**src/rtl/issue_pkg.sv**
```systemverilog
// Shared constants for the in-order issue stage: unit classes and default widths.
package issue_pkg;

    typedef logic [1:0] unit_t;

    localparam unit_t UNIT_ALU = 2'd0;
    localparam unit_t UNIT_BR  = 2'd1;
    localparam unit_t UNIT_MEM = 2'd2;

    localparam int NREG_DEF  = 32;
    localparam int REG_AW    = $clog2(NREG_DEF);
    localparam int LAT_W_DEF = 3;

endpackage

```
**src/rtl/issue_launch_scoreboard.sv**
```systemverilog
// Per-register latency scoreboard: counters drain by one per unstalled cycle,
// launches with a destination reload them, and each slot can query busy/WAW state.
module issue_scoreboard
    import issue_pkg::*;
#(
    parameter int ISSUE_W = 2,
    parameter int NREG    = NREG_DEF,
    parameter int LAT_W   = LAT_W_DEF
) (
    input  logic                               clk,
    input  logic                               rst,
    input  logic                               stop,
    input  logic [ISSUE_W*$clog2(NREG)-1:0]    rs1,
    input  logic [ISSUE_W*$clog2(NREG)-1:0]    rs2,
    input  logic [ISSUE_W*$clog2(NREG)-1:0]    rd,
    input  logic [ISSUE_W-1:0]                 we,
    input  logic [ISSUE_W-1:0]                 load,
    input  logic [ISSUE_W*LAT_W-1:0]           lat,
    output logic [ISSUE_W-1:0]                 rs1_idle,
    output logic [ISSUE_W-1:0]                 rs2_idle,
    output logic [ISSUE_W-1:0]                 waw_ok
);

    localparam int AW = $clog2(NREG);

    logic [LAT_W-1:0] cnt [NREG];

    always_comb begin
        rs1_idle = '0;
        rs2_idle = '0;
        waw_ok   = '0;
        for (int i = 0; i < ISSUE_W; i++) begin
            rs1_idle[i] = (cnt[rs1[i*AW +: AW]] == '0);
            rs2_idle[i] = (cnt[rs2[i*AW +: AW]] == '0);
            // A new writer may not finish before an older write to the same register.
            waw_ok[i]   = !we[i] || (rd[i*AW +: AW] == '0) ||
                          (cnt[rd[i*AW +: AW]] <= lat[i*LAT_W +: LAT_W]);
        end
    end

    always_ff @(posedge clk) begin
        if (rst) begin
            for (int r = 0; r < NREG; r++) cnt[r] <= '0;
        end else if (!stop) begin
            for (int r = 0; r < NREG; r++) begin
                if (cnt[r] != '0) cnt[r] <= cnt[r] - LAT_W'(1);
            end
            // Later slots are younger, so their load wins on a shared rd.
            for (int i = 0; i < ISSUE_W; i++) begin
                if (load[i] && (rd[i*AW +: AW] != '0)) cnt[rd[i*AW +: AW]] <= lat[i*LAT_W +: LAT_W];
            end
        end
    end

endmodule

```
**src/rtl/issue_launch.sv**
```systemverilog
// In-order multi-issue launch stage: operand resolution with writeback forwarding,
// strict-prefix launch select and the registered issue slot bank.
module issue_launch
    import issue_pkg::*;
#(
    parameter int ISSUE_W = 2,
    parameter int NREG    = NREG_DEF,
    parameter int DATA_W  = 32,
    parameter int NFWD    = 4,
    parameter int LAT_W   = LAT_W_DEF
) (
    input  logic                               clk,
    input  logic                               rst,
    input  logic                               stop,
    input  logic                               flush,
    input  logic [ISSUE_W-1:0]                 in_valid,
    input  logic [ISSUE_W*$clog2(NREG)-1:0]    in_rs1,
    input  logic [ISSUE_W*$clog2(NREG)-1:0]    in_rs2,
    input  logic [ISSUE_W*$clog2(NREG)-1:0]    in_rd,
    input  logic [ISSUE_W-1:0]                 in_we,
    input  logic [ISSUE_W*LAT_W-1:0]           in_lat,
    input  logic [ISSUE_W*2-1:0]               in_unit,
    input  logic [ISSUE_W*DATA_W-1:0]          rfrd1,
    input  logic [ISSUE_W*DATA_W-1:0]          rfrd2,
    input  logic [NFWD-1:0]                    fwd_valid,
    input  logic [NFWD*$clog2(NREG)-1:0]       fwd_addr,
    input  logic [NFWD*DATA_W-1:0]             fwd_data,
    output logic [$clog2(ISSUE_W):0]           take,
    output logic [ISSUE_W-1:0]                 out_valid,
    output logic [ISSUE_W*2-1:0]               out_unit,
    output logic [ISSUE_W*DATA_W-1:0]          out_rdata1,
    output logic [ISSUE_W*DATA_W-1:0]          out_rdata2
);

    localparam int AW = $clog2(NREG);
    localparam int TW = $clog2(ISSUE_W) + 1;

    logic [ISSUE_W-1:0]         rs1_idle, rs2_idle, waw_ok, launch, load;
    logic [ISSUE_W*LAT_W-1:0]   eff_lat;
    logic [ISSUE_W*2-1:0]       unit_d;
    logic [ISSUE_W*DATA_W-1:0]  data1_d, data2_d;
    logic [DATA_W:0]            op1, op2;
    logic                       ok, can, raw, mem_seen;

    // Returns {ready, data}; the lowest-index forwarding hit wins.
    function automatic logic [DATA_W:0] resolve(input logic [AW-1:0] a, input logic idle,
                                                input logic [DATA_W-1:0] rf);
        logic [DATA_W:0] r;
        r = '0;
        if (a == '0) begin
            r = {1'b1, {DATA_W{1'b0}}};
        end else if (idle) begin
            r = {1'b1, rf};
        end else begin
            for (int p = NFWD - 1; p >= 0; p--) begin
                if (fwd_valid[p] && (fwd_addr[p*AW +: AW] == a)) r = {1'b1, fwd_data[p*DATA_W +: DATA_W]};
            end
        end
        return r;
    endfunction

    always_comb begin
        eff_lat = in_lat;
        for (int i = 0; i < ISSUE_W; i++) begin
            if (in_lat[i*LAT_W +: LAT_W] == '0) eff_lat[i*LAT_W +: LAT_W] = LAT_W'(1);
        end
    end

    issue_scoreboard #(
        .ISSUE_W (ISSUE_W),
        .NREG    (NREG),
        .LAT_W   (LAT_W)
    ) u_sb (
        .clk      (clk),
        .rst      (rst),
        .stop     (stop),
        .rs1      (in_rs1),
        .rs2      (in_rs2),
        .rd       (in_rd),
        .we       (in_we),
        .load     (load),
        .lat      (eff_lat),
        .rs1_idle (rs1_idle),
        .rs2_idle (rs2_idle),
        .waw_ok   (waw_ok)
    );

    always_comb begin
        launch   = '0;
        take     = '0;
        unit_d   = '0;
        data1_d  = '0;
        data2_d  = '0;
        op1      = '0;
        op2      = '0;
        can      = 1'b0;
        raw      = 1'b0;
        mem_seen = 1'b0;
        ok       = !(rst || stop || flush);
        for (int i = 0; i < ISSUE_W; i++) begin
            op1      = resolve(in_rs1[i*AW +: AW], rs1_idle[i], rfrd1[i*DATA_W +: DATA_W]);
            op2      = resolve(in_rs2[i*AW +: AW], rs2_idle[i], rfrd2[i*DATA_W +: DATA_W]);
            raw      = 1'b0;
            mem_seen = 1'b0;
            for (int j = 0; j < i; j++) begin
                if (in_valid[j] && in_we[j] && (in_rd[j*AW +: AW] != '0) &&
                    ((in_rd[j*AW +: AW] == in_rs1[i*AW +: AW]) ||
                     (in_rd[j*AW +: AW] == in_rs2[i*AW +: AW])))
                    raw = 1'b1;
                if (in_unit[j*2 +: 2] == UNIT_MEM) mem_seen = 1'b1;
            end
            can = in_valid[i] && op1[DATA_W] && op2[DATA_W] && !raw && waw_ok[i] &&
                  !((in_unit[i*2 +: 2] == UNIT_MEM) && mem_seen);
            // Once one slot blocks, every younger slot stays blocked.
            ok        = ok && can;
            launch[i] = ok;
            if (ok) begin
                take                       = take + TW'(1);
                unit_d[i*2 +: 2]           = in_unit[i*2 +: 2];
                data1_d[i*DATA_W +: DATA_W] = op1[DATA_W-1:0];
                data2_d[i*DATA_W +: DATA_W] = op2[DATA_W-1:0];
            end
        end
    end

    assign load = launch & in_we;

    always_ff @(posedge clk) begin
        if (rst) begin
            out_valid  <= '0;
            out_unit   <= '0;
            out_rdata1 <= '0;
            out_rdata2 <= '0;
        end else if (flush) begin
            out_valid  <= '0;
        end else if (!stop) begin
            out_valid  <= launch;
            out_unit   <= unit_d;
            out_rdata1 <= data1_d;
            out_rdata2 <= data2_d;
        end
    end

endmodule

```
**config.mk**
```make
export PLATFORM = ihp-sg13g2
export DESIGN_NAME = issue_launch
export DESIGN_NICKNAME = d
export VERILOG_FILES = /design/src/rtl/issue_pkg.sv /design/src/rtl/issue_launch_scoreboard.sv /design/src/rtl/issue_launch.sv
export SDC_FILE = /design/constraint.sdc
export NUM_CORES = 1
export LEC_CHECK = 0
export ABC_AREA = 1
export BUFFER_PORTS_ARGS = -buffer_cell sg13g2_buf_4
export CORE_MARGIN = 24
export CORE_UTILIZATION = 54
export CTS_CLUSTER_DIAMETER = 200
export DETAILED_ROUTE_END_ITERATION = 16
export GPL_TIMING_DRIVEN = 1
export HOLD_SLACK_MARGIN = 0.02
export PLACE_DENSITY = 0.79
export RECOVER_POWER = 50
export SLEW_MARGIN = 5
export SYNTH_ARGS = -nofsm -noshare
export SYNTH_HDL_FRONTEND = slang
export SYNTH_HIERARCHICAL = 1
export SYNTH_SLANG_ARGS = --single-unit
```
**constraint.sdc**
```tcl
create_clock -name clk -period 2.6 [get_ports clk]
set_input_delay 0.39 -clock clk [delete_from_list [all_inputs] [get_ports clk]]
set_output_delay 0.39 -clock clk [all_outputs]
set_load 0.01 [all_outputs]
```
==> summary.txt, run 1 <==
Drt
  – Remaining antenna violation count: 0
  – Iter 0 DRT Violations: 3363
  – Vias per inst: 6.18
  – WL final: 161000 um
  – First drt pass iteration count: 7
  – DRC: 0
  – Total number of vias: 33233
  – Wirelength per Cell: 29.9 um
  – WL Metal3: 72500 um
  – Wl on Metal2: 68900 um
  – Metal4 Wirelength: 17800 um

STA
  – Final hold vios: 0
  – RSZ-0062 raised after global routing: true
  – Fin crit period: 2930 ps
  – Actual slew at the worst max-slew pin: 373 ps
  – Fin crit share: 1.13
  – Pins over their fanout limit: 0
  – Clock Skews: 9.10 ps
  – Fmax: 341 MHz
  – Setup-failing EPs final: 94
  – Final Slew Violations: 0
  – Final WS setup: -333 ps
  – Slew HR: 0.851
  – Setup TNS: -23010 ps

Die
  – Rows: 77
  – Well Taps: 0
  – # IOs: 464
  – Starting Density: 0.545
  – Core footprint: 0.0854 mm2
  – Die X-Extent: 342 um
  – Die ar.: 0.117 mm2
  – Die extent in y: 342 um

Synthesis
  – Main combinational cell family by area after synthesis: simple AND/OR/NAND/NOR gates
  – #FFs+latches synth: 230
  – Most frequent cell after synthesis: nand2_1
  – Synth cell count leaders: 1193 x nand2_1, 516 x nor2_1, 499 x a21oi_1
  – Mux contribution to synthesized area: 0
  – Post-synth top area cell: dfrbpq_1
  – Post-synthesis sequential area ratio: 0.242
  – Most frequently used flop master after synthesis: dfrbpq_1
  – Post-synthesis share of cell area spent on xor and xnor gates: 0.0287
  – Top cell type's share of synthesized area: 0.242
  – Avg Inst Size Synth: 10.8 um2
  – YS warnings: 4
  – Complex-gate fraction of the synthesized area: 0.158
  – Netlist Area Pre-Place: 0.0466 mm2
  – Post-synthesis cell type count: 34
  – Ranking of synthesized cells by area: dfrbpq_1 24%, nand2_1 19%, a21oi_1 9.7%
  – Post-synthesis simple-gate area fraction: 0.429
  – Cell count after synthesis: 4316

Status
  – Status: complete, but fails checks
  – Violated checks: setup timing

Layout
  – Fraction of layout cells with a size suffix above 1: 0.190
  – Area added between synthesis and finish: 26.9%
  – Nets: 5703
  – # diodes: 0
  – Fin util: 0.692

Min path
  – Hold Path Origin: out_rdata1[14]
  – Hold Path Class: flip-flop to flip-flop

Critical path
  – Worst EP arrival: 3070 ps
  – Peak fanout along the critical path: 8
  – FF-to-FF Start: u_sb/cnt[25][1]
  – R2R Setup Slk: -270 ps
  – CP Capture Type: flip-flop
  – Startpoint types: input pin
  – Crit. Startpoint: in_rd[5]
  – Crit Path Class: input pin to flip-flop
  – Required @ worst endpoint: 2740 ps
  – Crit-path max cell delay: 210 ps
  – CP max stage cell: o21ai_1
  – Most frequent CP cell: nand2_2

CTS
  – CTS Buf Count: 38
  – Reg clk slew, reported paths: 30 ps
  – TritonCTS clock tree: done
  – Worst-skew pair later-pin latency: 280 ps
  – Num Clock Sinks: 230
  – Max clock buf depth: 3
  – Root Driver: buf_16
  – H-tree depth: 3

Placed design
  – Place WS: -773 ps
  – Dpl hpwl: 133000 um
  – # port buffers: 463
  – Final estimated routing congestion in global placement: 0.630

Power and ir drop
  – PwrDens: 213 mW/mm2
  – P_leak: 1980 nW
  – Maximum vdd drop: 0.0156 V

Global route
  – First-pass GRT wire length: 232000 um
  – Largest net degree at the start of global routing: 9
  – Antenna violations before repair: 0
  – Gr usage total: 0.173
  – Vias in the first global route: 30742
  – Grt ovf: 0

Flow run
  – Max_cap viols: 0
==> state kept, by name, indices dropped and copies added, names as in the netlist <==
register and flops:
u_sb/cnt 96, out_rdata1 64, out_rdata2 64, out_unit 4, out_valid 2
==> cell type report <==
type                    count  area, um2
fillers                  4567      26300
tie cells                 230       1670
multi-input cells        3334      29300
flip-flops and latches    230      11300
repair buffers           1230      13100
clock inverters             1       7.26
inverters                 311       1900
clock buffers              41       1860
==> kinds of logic (layout without fill, tap and decap cells) <==
kind of cell | after synthesis | after routing
AND/OR/NAND/NOR | 2477 | 2477
AO/OA/AOI/OAI | 765 | 765
other | 2 | 230
XOR/XNOR | 92 | 92
flip-flops | 230 | 230
buffers and inverters | 750 | 1583
==> critical path: cells and delay by family <==
family,cells,cell delay (ps)
AO/OA/AOI/OAI,4,470
buffers and inverters,9,690
AND/OR/NAND/NOR,19,1490
==> where the power goes <==
part	switching (mW)	internal [mW]
Combinational	2.18	1.53
Sequential	0.215	5.19
Clock	1.21	2.30
Total	3.60	9.02
==> timing repair <==
action	4_1_cts	5_1_grt
gates resized for setup	150	96
endpoints found under the setup margin	95	200
pin swaps	88	74
hold buffers	0	0
setup buffers	63	26
==> worst paths after layout <==
path | cells after the start | endpoint
worst max-delay path | 32 | u_sb/cnt[23][2]
worst min-delay path | 2 | out_rdata1[14]
worst max register to register | 29 | u_sb/cnt[23][2]
worst min register to register | 2 | out_rdata1[14]
==> through the flow <==
stage                     hold WS, ps  total power [mW]  std cells  area [um2]
after floorplan                   273              7.49       4544       48300
after global placement            296              8.85       5271       56400
after detailed placement          300              8.89       5271       56400
after CTS                         244              12.5       5372       59400
after global routing              253              13.1       5377       59100
final                             300              12.6       5377       59100
==> cells in the final DEF, fill, tap and decap left out, drive strengths merged <==
| cell | n |
|---|---|
| dlygate4sd2 | 32 |
| nand3b | 12 |
| a21oi | 532 |
| nor4 | 4 |
| a22oi | 80 |
| o21ai | 134 |
| nor2b | 114 |
| a221oi | 9 |
| and2 | 9 |
| nor2 | 584 |
| buf | 1239 |
| or2 | 2 |
| nand4 | 11 |
| nand2 | 1280 |
| nand2b | 37 |
| tiehi | 230 |
| inv | 312 |
| xor2 | 42 |
| a21o | 10 |
| nand3 | 317 |
| nor3 | 107 |
| xnor2 | 50 |
| dfrbpq | 230 |
==> per-layer routing <==
metal / vias to the layer above / track usage / part of all wire
Metal1: 15751 / - / -
Metal2: 15052 / 0.399 / 0.43
Metal4: 141 / 0.0198 / 0.11
Metal3: 2289 / 0.284 / 0.45
Metal5: - / 0.00158 / 0.0087
No activity file was read; power rests on OpenSTA's default activity.
==> run 2: changes to the inputs <==
Settings changed: SKIP_LAST_GASP set to 1.
==> run 2 against run 1 <==
Net effect:
- routed wire length about the same
- largest power group unchanged
- sequential share of layout area about the same
- count of clock-buffer cells in the layout unchanged
- the run still ends with setup timing unresolved
- sequential power about the same
==> summary.txt, run 2 (synthesis gave the netlist of run 1 again) <==
Die
  – Starting Density: 0.545
  – Die ar.: 0.117 mm2
  – Die X-Extent: 342 um
  – # IOs: 464
  – Core footprint: 0.0854 mm2
  – Rows: 77
  – Well Taps: 0
  – Die extent in y: 342 um

Global route
  – Largest net degree at the start of global routing: 9
  – Grt ovf: 0
  – Antenna violations before repair: 0
  – Gr usage total: 0.173
  – First-pass GRT wire length: 232000 um
  – Vias in the first global route: 30721

Drt
  – Vias per inst: 6.20
  – Total number of vias: 33378
  – Metal4 Wirelength: 18000 um
  – Iter 0 DRT Violations: 3430
  – Wirelength per Cell: 29.9 um
  – DRC: 0
  – Remaining antenna violation count: 0
  – First drt pass iteration count: 5
  – Highest routed layer: Metal5
  – Wl on Metal2: 68700 um
  – WL Metal3: 73000 um
  – WL final: 161000 um

Critical path
  – CP max stage cell: o21ai_1
  – Startpoint types: input pin
  – Most frequent CP cell: nand2_2
  – Peak fanout along the critical path: 8
  – CP Capture Type: flip-flop
  – Worst EP arrival: 3070 ps
  – Crit-path max cell delay: 220 ps
  – Crit Path Class: input pin to flip-flop
  – Required @ worst endpoint: 2740 ps

Power and ir drop
  – Gate power share: 0.294
  – Reg power frac: 0.428
  – Clk pwr share: 0.278
  – Sw Pwr: 3.60 mW
  – Maximum vdd drop: 0.0159 V
  – P_int: 9.01 mW
  – PwrDens: 214 mW/mm2
  – P_leak: 1990 nW
  – Switching Share: 0.286

Placed design
  – Dpl hpwl: 133000 um
  – Final estimated routing congestion in global placement: 0.630
  – # port buffers: 463
  – DP Area: 0.0564 mm2

Layout
  – Most common cell after layout, fill and taps aside: nand2_1
  – Nets: 5708
  – Largest Register: u_sb/cnt
  – Regs by FF count: u_sb/cnt (96), out_rdata1 (64), out_rdata2 (64)
  – Max FFs per register: 96
  – Area added between synthesis and finish: 26.9%
  – Leading cell types in the layout, fill and taps excluded: 1139 x nand2_1, 680 x buf_1, 473 x nor2_1
  – # diodes: 0
  – Fraction of layout cells with a size suffix above 1: 0.189
  – Final design instance area without fill: 0.0591 mm2

CTS
  – TritonCTS clock tree: done
  – Worst-skew pair later-pin latency: 280 ps
  – CTS Buf Count: 38
  – Root Driver: buf_16
  – H-tree depth: 3
  – Hold_buf cts: 0
  – Reg clk slew, reported paths: 30 ps
  – Num Clock Sinks: 230
  – Max clock buf depth: 3

Min path
  – Hold Path Class: flip-flop to flip-flop

STA
  – Actual slew at the worst max-slew pin: 388 ps
  – Final hold vios: 0
  – Final WS setup: -335 ps
  – Final Slew Violations: 0
  – Pins over their fanout limit: 0
  – Clock Skews: 11.0 ps
  – Setup TNS: -23310 ps
  – Setup-failing EPs final: 94
  – Fin crit share: 1.13
  – Slew HR: 0.845
  – Fin crit period: 2940 ps
  – Fmax: 341 MHz
  – RSZ-0062 raised after global routing: true

Status
  – Violated checks: setup timing
  – Status: complete, but fails checks

Flow run
  – Max_cap viols: 0
==> run 2: cell types whose count changed in the layout (fill, tap and decap cells not counted), moves of 3 or more <==
cell / previous run / this run
buf_8: 59 / 56
inv_2: 51 / 54
buf_1: 674 / 680
inv_1: 242 / 239
buf_2: 102 / 105
==> run 2: power by group through the flow <==
| stage | clock network (mW) | logic (mW) | registers [mW] |
|---|---|---|---|
| 2_1_floorplan | 0 | 2.23 | 5.26 |
| 3_5_place_dp | 0 | 3.46 | 5.43 |
| 6_report | 3.51 | 3.71 | 5.40 |
| 3_3_place_gp | 0 | 3.41 | 5.43 |
| 5_1_grt | 3.65 | 3.99 | 5.42 |
| 4_1_cts | 3.51 | 3.54 | 5.40 |
==> run 2: timing repair <==
action                                  4_1_cts  5_1_grt
resized for setup                           142       97
setup buffers                                63       33
pin swaps                                    88       86
endpoints found under the setup margin       95      200
==> run 2: per-stage QoR <==
step	utilization	worst slack, ps	hold slack [ps]	cells	power [mW]
finish	0.692	-335	300	5382	12.6
global route	0.692	-394	253	5382	13.1
CTS	0.696	-120	244	5372	12.4
detailed placement	0.660	-773	300	5271	8.89
global placement	0.660	-734	296	5271	8.85
floorplan	-	6.43	273	4544	7.49
==> run 2: critical path: cells and delay by family <==
| family | cells | cell delay (ps) |
|---|---|---|
| buffers and inverters | 9 | 700 |
| and+or+nand+nor | 19 | 1490 |
| AOI/OAI and AO/OA | 4 | 480 |
==> run 2: cell type report <==
class	instances	area, um2
Clock buffer	41	1860
Clock inverter	1	7.26
Fill cell	4555	26300
Inverter	311	1910
Multi-Input combinational cell	3334	29200
Sequential cell	230	11300
Tie cell	230	1670
Timing Repair Buffer	1235	13100
==> run 2: final timing paths <==
| check | startpoint | end | slack [ps] | depth (start not counted) |
|---|---|---|---|---|
| worst max register to register | u_sb/cnt[25][1] | u_sb/cnt[23][2] | -290 | 29 |
| worst min-delay path | out_rdata1[14] | out_rdata1[14] | 300 | 2 |
| worst max-delay path | in_rd[5] | u_sb/cnt[23][2] | -340 | 32 |
| worst min register to register | out_rdata1[14] | out_rdata1[14] | 300 | 2 |
==> run 2: layer usage <==
metal   up-vias  GRT usage
Metal1    15769          -
Metal2    15182      0.399
Metal5        -    0.00158
Metal4      101     0.0198
Metal3     2326      0.284
==> run 3: changes to the inputs <==
Clock period 2.6 ns to 2.4 ns, I/O delays scaled along.
==> run 3 against run 2 <==
Net effect:
- the flow still finishes with violations (setup timing)
- count of clock-buffer cells in the layout stayed put
- combinational power rose by 15%
- cell count up 2.9%
- hold slack got worse by 19 ps
- clock power is 8.5% higher
- via count grew 0.58%
==> summary.txt, run 3 (synthesis gave the netlist of run 1 again) <==
Status
  – Status: complete, but fails checks
  – Violated checks: setup timing

Layout
  – Nets: 5864
  – Largest Register: u_sb/cnt
  – Non-filler cells, final: 5538
  – Fin util: 0.713
  – # diodes: 0
  – Area added between synthesis and finish: 30.8%
  – Fraction of layout cells with a size suffix above 1: 0.207
  – Most common cell after layout, fill and taps aside: nand2_1
  – Regs by FF count: u_sb/cnt (96), out_rdata1 (64), out_rdata2 (64)
  – Max FFs per register: 96
  – Leading cell types in the layout, fill and taps excluded: 1147 x nand2_1, 727 x buf_1, 510 x buf_4

Power and ir drop
  – Total power: 13.9 mW
  – P_leak: 1890 nW
  – PwrDens: 228 mW/mm2
  – Maximum vdd drop: 0.0165 V

Die
  – Well Taps: 0
  – # IOs: 464
  – Starting Density: 0.545
  – Die X-Extent: 342 um
  – Die extent in y: 342 um
  – Die ar.: 0.117 mm2
  – Rows: 77
  – Core footprint: 0.0854 mm2

STA
  – Slew HR: 0.845
  – Clock Skews: 7.01 ps
  – RSZ-0062 raised after global routing: true
  – Setup TNS: -31030 ps
  – Final Slew Violations: 0
  – Final WS setup: -403 ps
  – Final hold vios: 0
  – Fin crit share: 1.17
  – Pins over their fanout limit: 0
  – Fmax: 357 MHz
  – Setup-failing EPs final: 95
  – Actual slew at the worst max-slew pin: 389 ps
  – Fin crit period: 2800 ps

CTS
  – Worst-skew pair later-pin latency: 270 ps
  – Root Driver: buf_16
  – Num Clock Sinks: 230
  – Reg clk slew, reported paths: 30 ps
  – CTS Buf Count: 38
  – Max clock buf depth: 3
  – Hold_buf cts: 0
  – H-tree depth: 3
  – TritonCTS clock tree: done

Placed design
  – Place WS: -685 ps
  – # port buffers: 463
  – Placed cell count: 5434
  – Final estimated routing congestion in global placement: 0.638
  – Dpl hpwl: 134000 um

Min path
  – Hold Path Class: input pin to flip-flop
  – Worst Hold Path EP: out_unit[1]
  – Hold Path Origin: in_unit[1]
  – WHS Path Cells: 3

Drt
  – First drt pass iteration count: 5
  – DRC: 0
  – Wirelength per Cell: 29.1 um
  – WL final: 161000 um
  – Iter 0 DRT Violations: 3293
  – Vias per inst: 6.06
  – Total number of vias: 33570
  – Remaining antenna violation count: 0

Critical path
  – CP max stage cell: nand3_1
  – CP Capture Type: flip-flop
  – R2R cell count: 30
  – FF-to-FF Start: u_sb/cnt[12][1]
  – Most frequent CP cell: nor2_2
  – Peak fanout along the critical path: 8
  – Crit Path Class: input pin to flip-flop
  – Startpoint types: input pin
  – Worst R2R End: u_sb/cnt[19][2]
  – Required @ worst endpoint: 2560 ps
  – Worst EP arrival: 2960 ps
  – R2R Setup Slk: -350 ps
  – Crit-path max cell delay: 190 ps

Global route
  – Gr usage total: 0.173
  – Largest net degree at the start of global routing: 9
  – Grt ovf: 0
  – Vias in the first global route: 31161
  – First-pass GRT wire length: 233000 um
  – Antenna violations before repair: 0

Flow run
  – Max_cap viols: 0
run 3: power by group:
group          switching [mW]  internal [mW]
Combinational            2.37           1.87
Clock                    1.32           2.49
Sequential              0.218           5.63
run 3: final cells by class:
type | instances | area [um2]
multi-input combinational | 3334 | 29100
fill | 4552 | 24500
timing repair buffer | 1391 | 15000
sequential | 230 | 11300
inverter | 311 | 1900
clock buffer | 41 | 1860
tie | 230 | 1670
clock inverter | 1 | 7.26
run 3: how the worst max path moves through the flow:
stage	end	cells past startpoint	startpoint	slack, ps
floorplan	u_sb/cnt[26][2]	32	in_rd[1]	-140
global placement	u_sb/cnt[13][2]	28	in_rd[6]	-650
detailed placement	u_sb/cnt[19][2]	29	in_rd[6]	-680
CTS	u_sb/cnt[22][1]	30	in_rd[6]	-220
global route	u_sb/cnt[19][2]	30	u_sb/cnt[12][1]	-540
finish	u_sb/cnt[19][2]	33	in_rd[5]	-400
run 3: metal layers:
metal,wire length [um],GRT usage,share of wire,up-vias
Metal4,19600,0.0252,0.12,96
Metal5,1060,0.00102,0.0066,-
Metal3,69900,0.274,0.43,2259
Metal1,-,-,-,16077
Metal2,70600,0.409,0.44,15138
run 3: metrics by stage:
stage | instance area (um2) | hold WS (ps)
final | 60900 | 282
after global routing | 60900 | 239
after CTS | 60400 | 239
after detailed placement | 57800 | 299
after global placement | 57800 | 294
after floorplan | 48500 | 273
run 3: critical path, delay by kind of cell:
| family | cells | cell delay, ps |
|---|---|---|
| AO/OA/AOI/OAI | 1 | 120 |
| AND/OR/NAND/NOR | 23 | 1760 |
| buffers and inverters | 9 | 710 |
run 3: repair_timing:
action	CTS	global route
resized for setup	89	101
endpoints found under the setup margin	107	206
hold endpoints to repair	0	0
cloned	0	0
setup buffers	50	24
pin swaps	71	74
